### config.mk
export PLATFORM = ihp-sg13g2
export DESIGN_NAME = nand4_share_arbiter
export DESIGN_NICKNAME = d
export VERILOG_FILES = /design/src/rtl/nand4_share_pkg.sv /design/src/rtl/nand4_share_arbiter_rr_pick.sv /design/src/rtl/nand4_share_arbiter.sv
export SDC_FILE = /design/constraint.sdc
export NUM_CORES = 1
export LEC_CHECK = 0
export ABC_AREA = 1
export BUFFER_PORTS_ARGS = -buffer_cell sg13g2_buf_2
export CORE_AREA = 20 20 85 88
export DETAILED_ROUTE_END_ITERATION = 10
export DIE_AREA = 0 0 105 108
export GPL_TIMING_DRIVEN = 0
export PLACE_DENSITY_LB_ADDON = 0.15
export SLEW_MARGIN = 25
export SYNTH_ARGS = -nofsm -noshare
export SYNTH_HDL_FRONTEND = slang
export SYNTH_HIERARCHICAL = 1
export SYNTH_SLANG_ARGS = --single-unit
export TNS_END_PERCENT = 30
### constraint.sdc
create_clock -name CLK -period 1.7 [get_ports CLK]
set_clock_uncertainty 0.2 [all_clocks]
set_input_delay 0.085 -clock CLK [delete_from_list [all_inputs] [get_ports CLK]]
set_output_delay 0.085 -clock CLK [all_outputs]
set_load 0.005 [all_outputs]
### src/rtl/nand4_share_pkg.sv
// Shared constants and helpers for the NAND4 sharing arbiter.
package nand4_share_pkg;

  localparam int N_DEF = 4;
  localparam int W_DEF = 2;
  // Widest operand slice the shared reduction helper supports.
  localparam int W_MAX = 32;

  function automatic int clog2(input int v);
    int r;
    r = 0;
    while ((1 << r) < v) r++;
    return (r < 1) ? 1 : r;
  endfunction

  // Callers zero-extend W-bit slices and truncate the result back to W bits.
  function automatic logic [W_MAX-1:0] slice_nand4(
    input logic [W_MAX-1:0] i0,
    input logic [W_MAX-1:0] i1,
    input logic [W_MAX-1:0] i2,
    input logic [W_MAX-1:0] i3
  );
    return ~(i0 & i1 & i2 & i3);
  endfunction

endpackage

### src/rtl/nand4_share_arbiter_rr_pick.sv
// Combinational round-robin priority picker starting its search at ptr.
module rr_pick
  import nand4_share_pkg::*;
#(
  parameter  int N   = N_DEF,
  localparam int IDW = clog2(N)
) (
  input  logic [N-1:0]   req,
  input  logic [IDW-1:0] ptr,
  input  logic           en,
  output logic [N-1:0]   grant,
  output logic [IDW-1:0] idx,
  output logic           any
);

  localparam int unsigned NU = N;

  int unsigned    cand;
  logic [IDW-1:0] cand_idx;

  always_comb begin
    grant    = '0;
    idx      = '0;
    any      = 1'b0;
    cand     = 0;
    cand_idx = '0;
    for (int unsigned i = 0; i < NU; i++) begin
      cand     = (32'(ptr) + i) % NU;
      cand_idx = IDW'(cand);
      if (!any && req[cand_idx]) begin
        any = 1'b1;
        idx = cand_idx;
      end
    end
    grant[idx] = en & any;
  end

endmodule

### src/rtl/nand4_share_arbiter.sv
// N requesters share one registered W-bit NAND4 stage under round-robin arbitration.
module nand4_share_arbiter
  import nand4_share_pkg::*;
#(
  parameter  int N   = N_DEF,
  parameter  int W   = W_DEF,
  localparam int IDW = clog2(N)
) (
  input  logic           CLK,
  input  logic           RESET,
  input  logic [N-1:0]   REQ_VALID,
  output logic [N-1:0]   REQ_READY,
  input  logic [N*W-1:0] REQ_I0,
  input  logic [N*W-1:0] REQ_I1,
  input  logic [N*W-1:0] REQ_I2,
  input  logic [N*W-1:0] REQ_I3,
  output logic [W-1:0]   O,
  output logic           O_VALID,
  output logic [IDW-1:0] O_ID,
  input  logic           O_READY
);

  logic [IDW-1:0] ptr;
  logic [IDW-1:0] ptr_next;
  logic [IDW-1:0] win_idx;
  logic           win_any;
  logic           can_accept;
  logic           pick_en;
  logic           xfer;
  logic [W-1:0]   sel0, sel1, sel2, sel3;
  logic [W-1:0]   o_next;

  assign can_accept = !O_VALID || O_READY;
  assign pick_en    = can_accept && !RESET;

  rr_pick #(.N(N)) u_pick (
    .req   (REQ_VALID),
    .ptr   (ptr),
    .en    (pick_en),
    .grant (REQ_READY),
    .idx   (win_idx),
    .any   (win_any)
  );

  assign xfer = win_any && pick_en;

  always_comb begin
    sel0     = REQ_I0[W*int'(win_idx) +: W];
    sel1     = REQ_I1[W*int'(win_idx) +: W];
    sel2     = REQ_I2[W*int'(win_idx) +: W];
    sel3     = REQ_I3[W*int'(win_idx) +: W];
    o_next   = W'(slice_nand4(W_MAX'(sel0), W_MAX'(sel1), W_MAX'(sel2), W_MAX'(sel3)));
    ptr_next = (win_idx == IDW'(N - 1)) ? '0 : win_idx + IDW'(1);
  end

  // A transfer takes priority over a plain drain so the slot refills without a bubble.
  always_ff @(posedge CLK) begin
    if (RESET) begin
      O       <= '0;
      O_VALID <= 1'b0;
      O_ID    <= '0;
      ptr     <= '0;
    end else if (xfer) begin
      O       <= o_next;
      O_ID    <= win_idx;
      O_VALID <= 1'b1;
      ptr     <= ptr_next;
    end else if (O_READY) begin
      O_VALID <= 1'b0;
    end
  end

endmodule

==> flow_summary_export.csv, run 1 <==
group,metric,value,unit
power,p_total,1.03,mW
synth,synth_compound_area_share,5.51,%
placement,dpl_worst_slack,-0.290,ns
critical_path,crit_path_top_delay_cell,"dfrbpq_2",
placement,gp_congestion,0.629,
synth,synth_ff_type,"dfrbpq_1",
drt,wire_per_inst,19.1,um
synth,synthTopCellsByCount,"39 x nand2_1, 24 x nor2_1, 16 x nand3_1",
timing,relSlewSlack,92.5,%
cells_and_area,fin_nets,241,
timing,slew_viol_final,0,
critical_path,r2r-end,"O[0]$_SDFFE_PP0P_",
cells_and_area,antenna_cells,0,
placement,dp_hpwl,3210,um
timing,max_clock_freq,0.633,GHz
cts,cts_buffer_depth,2,
floorplan,placementRows,17,
worst_hold_path,min_from,"REQ_I3[7]",
drt,viasPerCell,4.79,
cts,cts-htree-levels,1,
critical_path,reg2reg_slack,0.14,ns
grt,grt-ovfl-total,0,
critical_path,critical_path.startpoint_type,"flop",
critical_path,cp.arrival,1.29,ns
floorplan,core-area,4160,um^2
power,vdd_drop_max,4.08,mV
drt,via_count,963,
critical_path,required,1.41,ns
synth,synth_comb_area_leader,"simple AND/OR/NAND/NOR gates",
worst_hold_path,hp-class,"input port to flop",
timing,tightest_slew,0.189,ns
floorplan,die_area,11300,um^2
synth,synth_area_leader_cell,"dfrbpq_1",
synth,syn_area,1420,um^2
worst_hold_path,whs_endpoint,"O[1]$_SDFFE_PP0P_",
cts,cts_tree,"done",
grt,grt_start_max_net_pins,9,
synth,synthCells,130,
critical_path,cpMostUsedCell,"nand2_2",
drt,drt_iter0_drc,31,
drt,wl_metal2,1900,um
synth,yosys.area_share.simple,55.6,%
synth,synthDominantCellAreaShare,24.2,%
status,outcome,"finished clean",
drt,wl,3830,um
critical_path,r2r_start,"ptr[0]$_SDFFE_PP0P_",
drt,dr_wl_metal4,0,um
grt,antenna_found_initial,0,
placement,port-buffer-count,47,
critical_path,crit_family,"simple AND/OR/NAND/NOR gates",
synth,synth_top_cells_by_area,"dfrbpq_1 24%, nand2_1 20%, nor2_1 12%, nand3_1 10%, nand2_2 4.6%",
critical_path,worst-r2r-cell-count,13,
run,maxCapViolCount,0,
synth,yosysWarnings,4,
floorplan,io-pin-count,48,
timing,finalCritPeriodShare,92.9,%
cts,clkTransAtPathRegs,0.05,ns
floorplan,initial_utilization,34.0,%
cts,root_buffer,"buf_2",
cells_and_area,drive_above_1_share,44.8,%
grt,grt_util_all_layers,4.74,%
timing,hold_viol,0,
synth,ys_ff_latch,7,
critical_path,path_buf_inv,4,
cts,insertion_delay,0.15,ns
drt,post-route-drc-count,0,
worst_hold_path,whs_path_depth,6,
floorplan,dieHeight,108,um
timing,min_period,1.58,ns
cts,cts.sinks,7,
synth,syn-mean-instance-area,10.9,um^2
synth,yosysSeqAreaShare,24.2,%
synth,synth_mux_area_share,0,%
timing,setup_viol,0,
synth,ys_types,24,
grt,grt_pass1_wl,5940,um
critical_path,crit_type,"flop to output port",
floorplan,nWellTaps,0,
drt,dr_wl_metal3,1930,um
floorplan,die_x,105,um
synth,synth_xor_area_share,3.08,%
timing,drv_fanout,0,
critical_path,worst_path_largest_cell_delay,0.23,ns
timing,rsz0062_at_grt,"no",
power,powerDensity,487,nW/um^2
drt,ant_nets,0,
critical_path,endpoint_kind,"output port",
cells_and_area,syn_to_final_growth,50.1,%
power,leakage,137,nW
synth,synth_most_common_cell,"nand2_1",
grt,grt_pass1_vias,991,
critical_path,crit_chain,"buf_16, inv_8, nand2_2, nand2_2, nor2_2, buf_1, nand4_1, nand3_1, nand2_2, nor2_1, buf_2",
drt,drt_first_pass_iters,4,
critical_path,cp_max_fo,8,
cts,cts_made_buffers,3,
timing,post-route-worst-setup-slack,0.121,ns
power breakdown:
group	internal, mW	switching, mW
clock network	0.0366	0.0377
logic	0.309	0.334
registers	0.291	0.0260
total	0.636	0.398
flip-flops by register name, indices dropped and copies added (netlist names):
name and flops:
O 2, O_ID 2, O_VALID 1, ptr 2
through the flow:
stage	setup TNS, ns	hold WS [ns]	util (%)	cells	cell area (um^2)
finish	0	0.0539	51.0	201	2120
global route	0	0.0682	51.0	201	2120
CTS	0	0.0545	48.6	195	2020
detailed placement	-1.08	0.0531	45.6	185	1900
global placement	-0.0289	0.0545	45.3	183	1890
floorplan	0	-0.0623	-	136	1460
final cells by class:
| class | count | area (um^2) |
|---|---|---|
| buffer | 1 | 14.5 |
| clock buffer | 3 | 27.2 |
| clock inverter | 1 | 5.44 |
| fill | 276 | 2040 |
| inverter | 13 | 103 |
| multi-input combinational | 107 | 969 |
| sequential | 7 | 345 |
| tie | 7 | 50.8 |
| timing repair buffer | 62 | 610 |
worst reg2reg max path, delay by kind of cell, from the launching register on:
kind,cells,stage delay [ns]
simple gates,8,0.62
buf+inv,5,0.40
flops,1,0.23
placed cells by master (no fill, tap or decap), types with 2 or more instances in the layout:
cell,instances
buf_2,51
nand2_1,31
nor2_1,17
nand3_1,16
nand2_2,14
nor2_2,11
buf_1,10
inv_1,8
tiehi,7
dfrbpq_1,6
a21oi_1,4
inv_4,3
inv_2,2
o21ai_1,2
xor2_1,2
dlygate4sd3_1,2
nand4_1,2
a21oi_2,2
routing by layer:
| layer | share of wire, % | global-route usage [%] | vias to the layer above |
|---|---|---|---|
| Metal1 | - | - | 546 |
| Metal2 | 50 | 10.6 | 417 |
| Metal3 | 50 | 8.55 | 0 |
| Metal4 | 0 | 0 | 0 |
| Metal5 | 0 | 0 | - |
repair_timing:
item,CTS,global route
pin swaps,2,13
setup buffers,4,7
endpoints found under the hold margin,5,0
hold buffers,2,0
gates resized for setup,5,20
endpoints found under the setup margin,10,10
logic make-up after synthesis:
family / after synthesis
AND/OR/NAND/NOR: 96
buffers and inverters: 15
AO/OA/AOI/OAI: 8
XOR/XNOR: 3
other: 1
flip-flops: 7
worst max path at each step:
| stage | startpoint | endpoint | slack [ns] | cells after the start |
|---|---|---|---|---|
| 2_1_floorplan | ptr[0]$_SDFFE_PP0P_ | O[0]$_SDFFE_PP0P_ | 0.24 | 15 |
| 3_3_place_gp | ptr[0]$_SDFFE_PP0P_ | O[0]$_SDFFE_PP0P_ | -0.02 | 15 |
| 3_5_place_dp | ptr[0]$_SDFFE_PP0P_ | O[1]$_SDFFE_PP0P_ | -0.29 | 16 |
| 4_1_cts | ptr[0]$_SDFFE_PP0P_ | O[1]$_SDFFE_PP0P_ | 0.01 | 16 |
| 5_1_grt | ptr[0]$_SDFFE_PP0P_ | O[1]$_SDFFE_PP0P_ | 0.002 | 15 |
| 6_report | ptr[0]$_SDFFE_PP0P_ | REQ_READY[3] | 0.12 | 11 |
No activity file was read; power rests on OpenSTA's default activity.
==> inputs of run 2 (changes only) <==
- BUFFER_PORTS_ARGS: -buffer_cell sg13g2_buf_2 -> -buffer_cell sg13g2_buf_4
- clock period: 1.7 -> 1.3 ns (I/O delays scaled with it)
==> run 2 against run 1 <==
  * The run now ends with setup timing unresolved
  * Worst setup slack worse by 0.37 ns
  * Sequential power is 31% higher
  * Register-to-register slack lost 0.38 ns
  * Final cell count grew 1.0%
  * Critical path type unchanged
  * Critical path depth decreased by 2
  * Largest power group unchanged
  * Total power rose by 40%
  * Via count rose by 0.42%
  * Clock power is 37% higher
  * Sequential cell count stayed put
  * Largest cell class unchanged
==> flow_summary_export.csv, run 2 (synthesized netlist as in run 1, its figures left out) <==
group,metric,value,unit
timing,post-route-worst-setup-slack,-0.249,ns
timing,rsz0062_at_grt,"yes",
critical_path,endpoint_kind,"output port",
timing,slew_viol_final,0,
critical_path,r2r-end,"ptr[1]$_SDFFE_PP0P_",
critical_path,required,1.03,ns
cts,root_buffer,"buf_2",
cts,cts-htree-levels,1,
drt,via_count,967,
critical_path,critPathLaunch,"ptr[0]$_SDFFE_PP0P_",
timing,relSlewSlack,91.2,%
cells_and_area,final_cell_mix,"46 x buf_4, 32 x nand2_1, 16 x nand3_1",
run,maxCapViolCount,0,
cts,cts.sinks,7,
grt,grt-ovfl-total,0,
drt,dr_wl_metal4,12,um
placement,gp_congestion,0.616,
power,vdd_drop_max,16.9,mV
status,outcome,"finished, violations left",
timing,max_clock_freq,0.646,GHz
critical_path,crit_family,"simple AND/OR/NAND/NOR gates",
floorplan,nWellTaps,0,
critical_path,worst-r2r-cell-count,13,
floorplan,die_area,11300,um^2
power,powerDensity,595,nW/um^2
grt,grt_util_all_layers,5.13,%
placement,dpl_worst_slack,-0.570,ns
timing,finalCritPeriodShare,119,%
timing,setup_tns,-1.92,ns
drt,drt_first_pass_iters,4,
grt,grt_pass1_wl,6420,um
drt,ant_nets,0,
timing,setup_viol,10,
critical_path,path_buf_inv,2,
critical_path,critical_path.startpoint_type,"flop",
critical_path,r2r_start,"ptr[0]$_SDFFE_PP0P_",
cts,clkTransAtPathRegs,0.05,ns
floorplan,io-pin-count,48,
critical_path,cp.arrival,1.28,ns
drt,wl_metal2,2000,um
critical_path,crit_chain,"buf_16, xnor2_1, nor2_2, nor2_2, nand3_1, nand3_1, nand2_2, nor2_1, buf_4",
cells_and_area,finalNonFillerCells,203,
cells_and_area,top_regs,"O x2, O_ID x2, ptr x2",
floorplan,dieHeight,108,um
grt,grt_pass1_vias,1055,
timing,drv_fanout,0,
cells_and_area,fin_nets,243,
critical_path,reg2reg_slack,-0.24,ns
cells_and_area,nFillCells,238,
critical_path,worst_path_largest_cell_delay,0.22,ns
cells_and_area,syn_to_final_growth,72.2,%
drt,post-route-drc-count,0,
floorplan,placementRows,17,
drt,wl,4050,um
cts,cts_buffer_depth,2,
worst_hold_path,whs_endpoint,"O[1]$_SDFFE_PP0P_",
grt,antenna_found_initial,0,
drt,viasPerCell,4.76,
placement,dp_hpwl,3260,um
status,violations,"setup timing",
drt,wire_per_inst,20.0,um
timing,tightest_slew,0.220,ns
cells_and_area,layout_commonest_cell,"buf_4",
timing,hold_viol,0,
timing,min_period,1.55,ns
worst_hold_path,whs_path_depth,6,
cells_and_area,drive_above_1_share,47.3,%
cells_and_area,antenna_cells,0,
power,leakage,129,nW
critical_path,crit_path_top_delay_cell,"dfrbpq_2",
critical_path,cp_max_fo,8,
cells_and_area,post-route-util,58.5,%
drt,drt_iter0_drc,50,
critical_path,crit_type,"flop to output port",
placement,dp.cells,185,
cts,insertion_delay,0.15,ns
grt,grt_start_max_net_pins,9,
drt,dr_wl_metal3,2040,um
floorplan,die_x,105,um
worst_hold_path,min_from,"REQ_I3[3]",
cts,cts_tree,"done",
floorplan,core-area,4160,um^2
cts,cts_made_buffers,3,
floorplan,initial_utilization,34.0,%
placement,port-buffer-count,47,
worst_hold_path,hp-class,"input port to flop",
run 2: how the worst max path moves through the flow:
stage | cells past startpoint | to | slack [ns]
after global placement | 15 | O[0]$_SDFFE_PP0P_ | -0.29
after CTS | 10 | REQ_READY[0] | -0.25
after floorplan | 15 | O[0]$_SDFFE_PP0P_ | -0.08
after detailed placement | 16 | O[0]$_SDFFE_PP0P_ | -0.57
final | 9 | REQ_READY[3] | -0.25
after global routing | 10 | REQ_READY[2] | -0.37
run 2: layout make-up:
type | count | area (um^2) | area share, %
repair buffers | 64 | 904 | 37.1
multi-input cells | 107 | 989 | 40.6
clock inverters | 1 | 5.44 | 0.223
clock buffers | 3 | 27.2 | 1.12
inverters | 13 | 102 | 4.17
flip-flops and latches | 7 | 345 | 14.1
plain buffers | 1 | 14.5 | 0.596
tie cells | 7 | 50.8 | 2.08
run 2: metal layers:
| metal | global-route usage, % | part of all wire [%] | vias up |
|---|---|---|---|
| Metal5 | 0 | 0 | - |
| Metal4 | 0 | 0.30 | 0 |
| Metal3 | 9.00 | 50 | 6 |
| Metal2 | 11.8 | 49 | 410 |
| Metal1 | - | - | 551 |
run 2: power breakdown:
part / total, mW / switching [mW] / internal, mW
clock: 0.102 / 0.0538 / 0.0480
combinational: 0.932 / 0.454 / 0.478
sequential: 0.415 / 0.0355 / 0.380
total: 1.45 / 0.544 / 0.906
run 2: metrics by stage:
| step | hold slack [ns] | instance area (um^2) | total power, mW |
|---|---|---|---|
| finish | 0.0359 | 2440 | 1.45 |
| floorplan | -0.0823 | 1470 | 0.898 |
| global placement | 0.0195 | 2160 | 1.15 |
| detailed placement | 0.0205 | 2170 | 1.17 |
| global route | 0.0502 | 2440 | 1.56 |
| CTS | 0.0369 | 2370 | 1.39 |
run 2: repair_timing:
action | CTS | global route
hold endpoints to repair | 6 | 0
pin swaps | 17 | 15
hold buffers | 2 | 0
gates cloned | 0 | 0
setup endpoints to repair | 11 | 11
setup buffers | 12 | 1
gates resized for setup | 18 | 12
run 2: tightest hold or removal path, delay by kind of cell:
kind / cells / cell delay [ns]
and+or+nand+nor: 5 / 0.20
buffers and inverters: 1 / 0.06
==> inputs of run 3 (changes only) <==
- CORE_AREA: 20 20 85 88 -> 20 20 83 86
- DIE_AREA: 0 0 105 108 -> 0 0 103 106
==> run 3 against run 2 <==
  * The run still ends with setup timing unresolved
  * Die area is 3.7% lower
  * Highest routed layer unchanged
  * Hold slack hardly changed
  * Combinational power is 2.6% higher
  * Worst setup slack worse by 0.025 ns
  * First-iteration DRC count is 32% higher
  * Critical path depth is 4 higher
  * Non-clock buffer count is 4 higher
  * Final cell count is 2.0% higher
  * Global-route usage is 0.34 points higher
  * Clock power hardly changed
  * Core utilization is 6.4 points higher
  * Via count is 2.2% higher
==> flow_summary_export.csv, run 3 (synthesized netlist as in run 1, its figures left out) <==
group,metric,value,unit
cts,cts-htree-levels,1,
worst_hold_path,whs_path_depth,6,
cts,cts_tree,"done",
status,violations,"setup timing",
power,p_comb_share,64.9,%
placement,placed_area,2170,um^2
power,seqPwrFrac,28.3,%
floorplan,nWellTaps,0,
timing,holdWs,0.0358,ns
timing,drv_fanout,0,
timing,relSlewSlack,93.5,%
status,outcome,"finished, violations left",
drt,viasPerCell,4.77,
drt,dr_wl_metal3,1640,um
cts,clkTransAtPathRegs,0.05,ns
cells_and_area,syn_to_final_growth,73.2,%
floorplan,initial_utilization,37.5,%
cells_and_area,fin_nets,247,
drt,via_count,988,
cells_and_area,layout_commonest_cell,"buf_4",
power,power_switching,560,uW
floorplan,placementRows,16,
power,p_int,913,uW
grt,grt_start_max_net_pins,9,
timing,rsz0062_at_grt,"yes",
cells_and_area,top_regs,"O x2, O_ID x2, ptr x2",
power,vdd_drop_max,11.4,mV
floorplan,die_x,103,um
drt,post-route-drc-count,0,
cts,root_buffer,"buf_2",
drt,ant_nets,0,
floorplan,core-area,3770,um^2
drt,wl,4130,um
power,powerDensity,601,nW/um^2
critical_path,crit_type,"flop to flop",
cells_and_area,design_area,2450,um^2
critical_path,cp.arrival,1.40,ns
cells_and_area,post-route-util,65.0,%
drt,drt_iter0_drc,66,
critical_path,reg2reg_slack,-0.27,ns
critical_path,critical_path.startpoint_type,"flop",
power,p_total,1.47,mW
timing,post-route-worst-setup-slack,-0.273,ns
cells_and_area,final_cell_mix,"47 x buf_4, 34 x nand2_1, 16 x nand3_1",
critical_path,endpoint_kind,"flop",
placement,dp_hpwl,3330,um
cells_and_area,nFillCells,210,
grt,grt_pass1_wl,6700,um
cts,insertion_delay,0.15,ns
critical_path,cp_max_fo,8,
floorplan,die_area,10900,um^2
placement,dpl_worst_slack,-0.564,ns
placement,gp_congestion,0.587,
grt,antenna_found_initial,0,
floorplan,dieHeight,106,um
timing,min_period,1.57,ns
placement,port-buffer-count,47,
drt,top_layer,"Metal4",
critical_path,required,1.13,ns
cells_and_area,antenna_cells,0,
timing,setup_viol,10,
cells_and_area,drive_above_1_share,46.9,%
cts,cts_made_buffers,3,
power,leakage,103,nW
drt,wl_metal2,2440,um
worst_hold_path,hp-class,"input port to flop",
power,sw_frac_of_total,38.0,%
timing,finalCritPeriodShare,121,%
timing,hold_viol,0,
grt,grt_util_all_layers,5.47,%
floorplan,io-pin-count,48,
critical_path,worst-r2r-cell-count,13,
timing,tightest_slew,0.162,ns
timing,max_clock_freq,0.636,GHz
timing,slew_viol_final,0,
drt,wire_per_inst,20.0,um
drt,dr_wl_metal4,51,um
cts,cts.sinks,7,
grt,grt_pass1_vias,1090,
cts,cts_buffer_depth,2,
run,maxCapViolCount,0,
power,clockPowerShare,6.8,%
grt,grt-ovfl-total,0,
drt,drt_first_pass_iters,4,
==> run 3: final cells by class <==
| class | instances | area (um^2) | share of cell area (%) |
|---|---|---|---|
| Buffer | 1 | 14.5 | 0.592 |
| Inverter | 13 | 99.8 | 4.07 |
| Sequential cell | 7 | 345 | 14.1 |
| Clock inverter | 1 | 5.44 | 0.222 |
| Tie cell | 7 | 50.8 | 2.07 |
| Clock buffer | 3 | 27.2 | 1.11 |
| Multi-Input combinational cell | 107 | 982 | 40.0 |
| Timing Repair Buffer | 68 | 927 | 37.8 |
==> run 3: repair_timing <==
item                                    4_1_cts  5_1_grt
resized for setup                            18        9
hold buffers                                  2        0
pin swaps                                    18       10
endpoints found under the setup margin       11       10
setup buffers                                13        4
endpoints found under the hold margin         7        0
==> run 3: stage by stage <==
| step | instances | TNS (ns) |
|---|---|---|
| 3_5_place_dp | 185 | -4.29 |
| 5_1_grt | 207 | -3.17 |
| 3_3_place_gp | 183 | -1.16 |
| 2_1_floorplan | 136 | -0.224 |
| 6_report | 207 | -2.13 |
| 4_1_cts | 203 | -1.83 |
==> run 3: path summary, 6_finish.rpt <==
kind,startpoint,to
worst max-delay path,ptr[0]$_SDFFE_PP0P_,ptr[1]$_SDFFE_PP0P_
worst min-delay path,REQ_I3[6],O[0]$_SDFFE_PP0P_
worst max register to register,ptr[0]$_SDFFE_PP0P_,ptr[1]$_SDFFE_PP0P_
worst min register to register,O[1]$_SDFFE_PP0P_,O[1]$_SDFFE_PP0P_
==> run 3: power groups by stage <==
stage / Clock [mW] / Combinational [mW] / Sequential (mW)
after CTS: 0.102 / 0.898 / 0.418
after global placement: 0 / 0.728 / 0.417
after detailed placement: 0 / 0.758 / 0.421
after global routing: 0.112 / 1.05 / 0.424
final: 0.100 / 0.956 / 0.417
after floorplan: 0 / 0.487 / 0.411
==> run 3: layer usage <==
metal,up-vias,track usage (%)
Metal4,0,0
Metal2,413,15.3
Metal3,16,7.74
Metal1,559,-
Metal5,-,0
==> run 3: critical path: stages (launching register included) <==
cell      delay, ns
dfrbpq_2       0.23
buf_16         0.10
inv_8          0.03
nand2_2        0.03
nand2_2        0.07
nor2_2         0.14
nand2_2        0.08
nor2_2         0.06
nor2_2         0.04
a21oi_2        0.11
buf_2          0.13
xor2_1         0.11
o21ai_1        0.07
a21oi_1        0.06
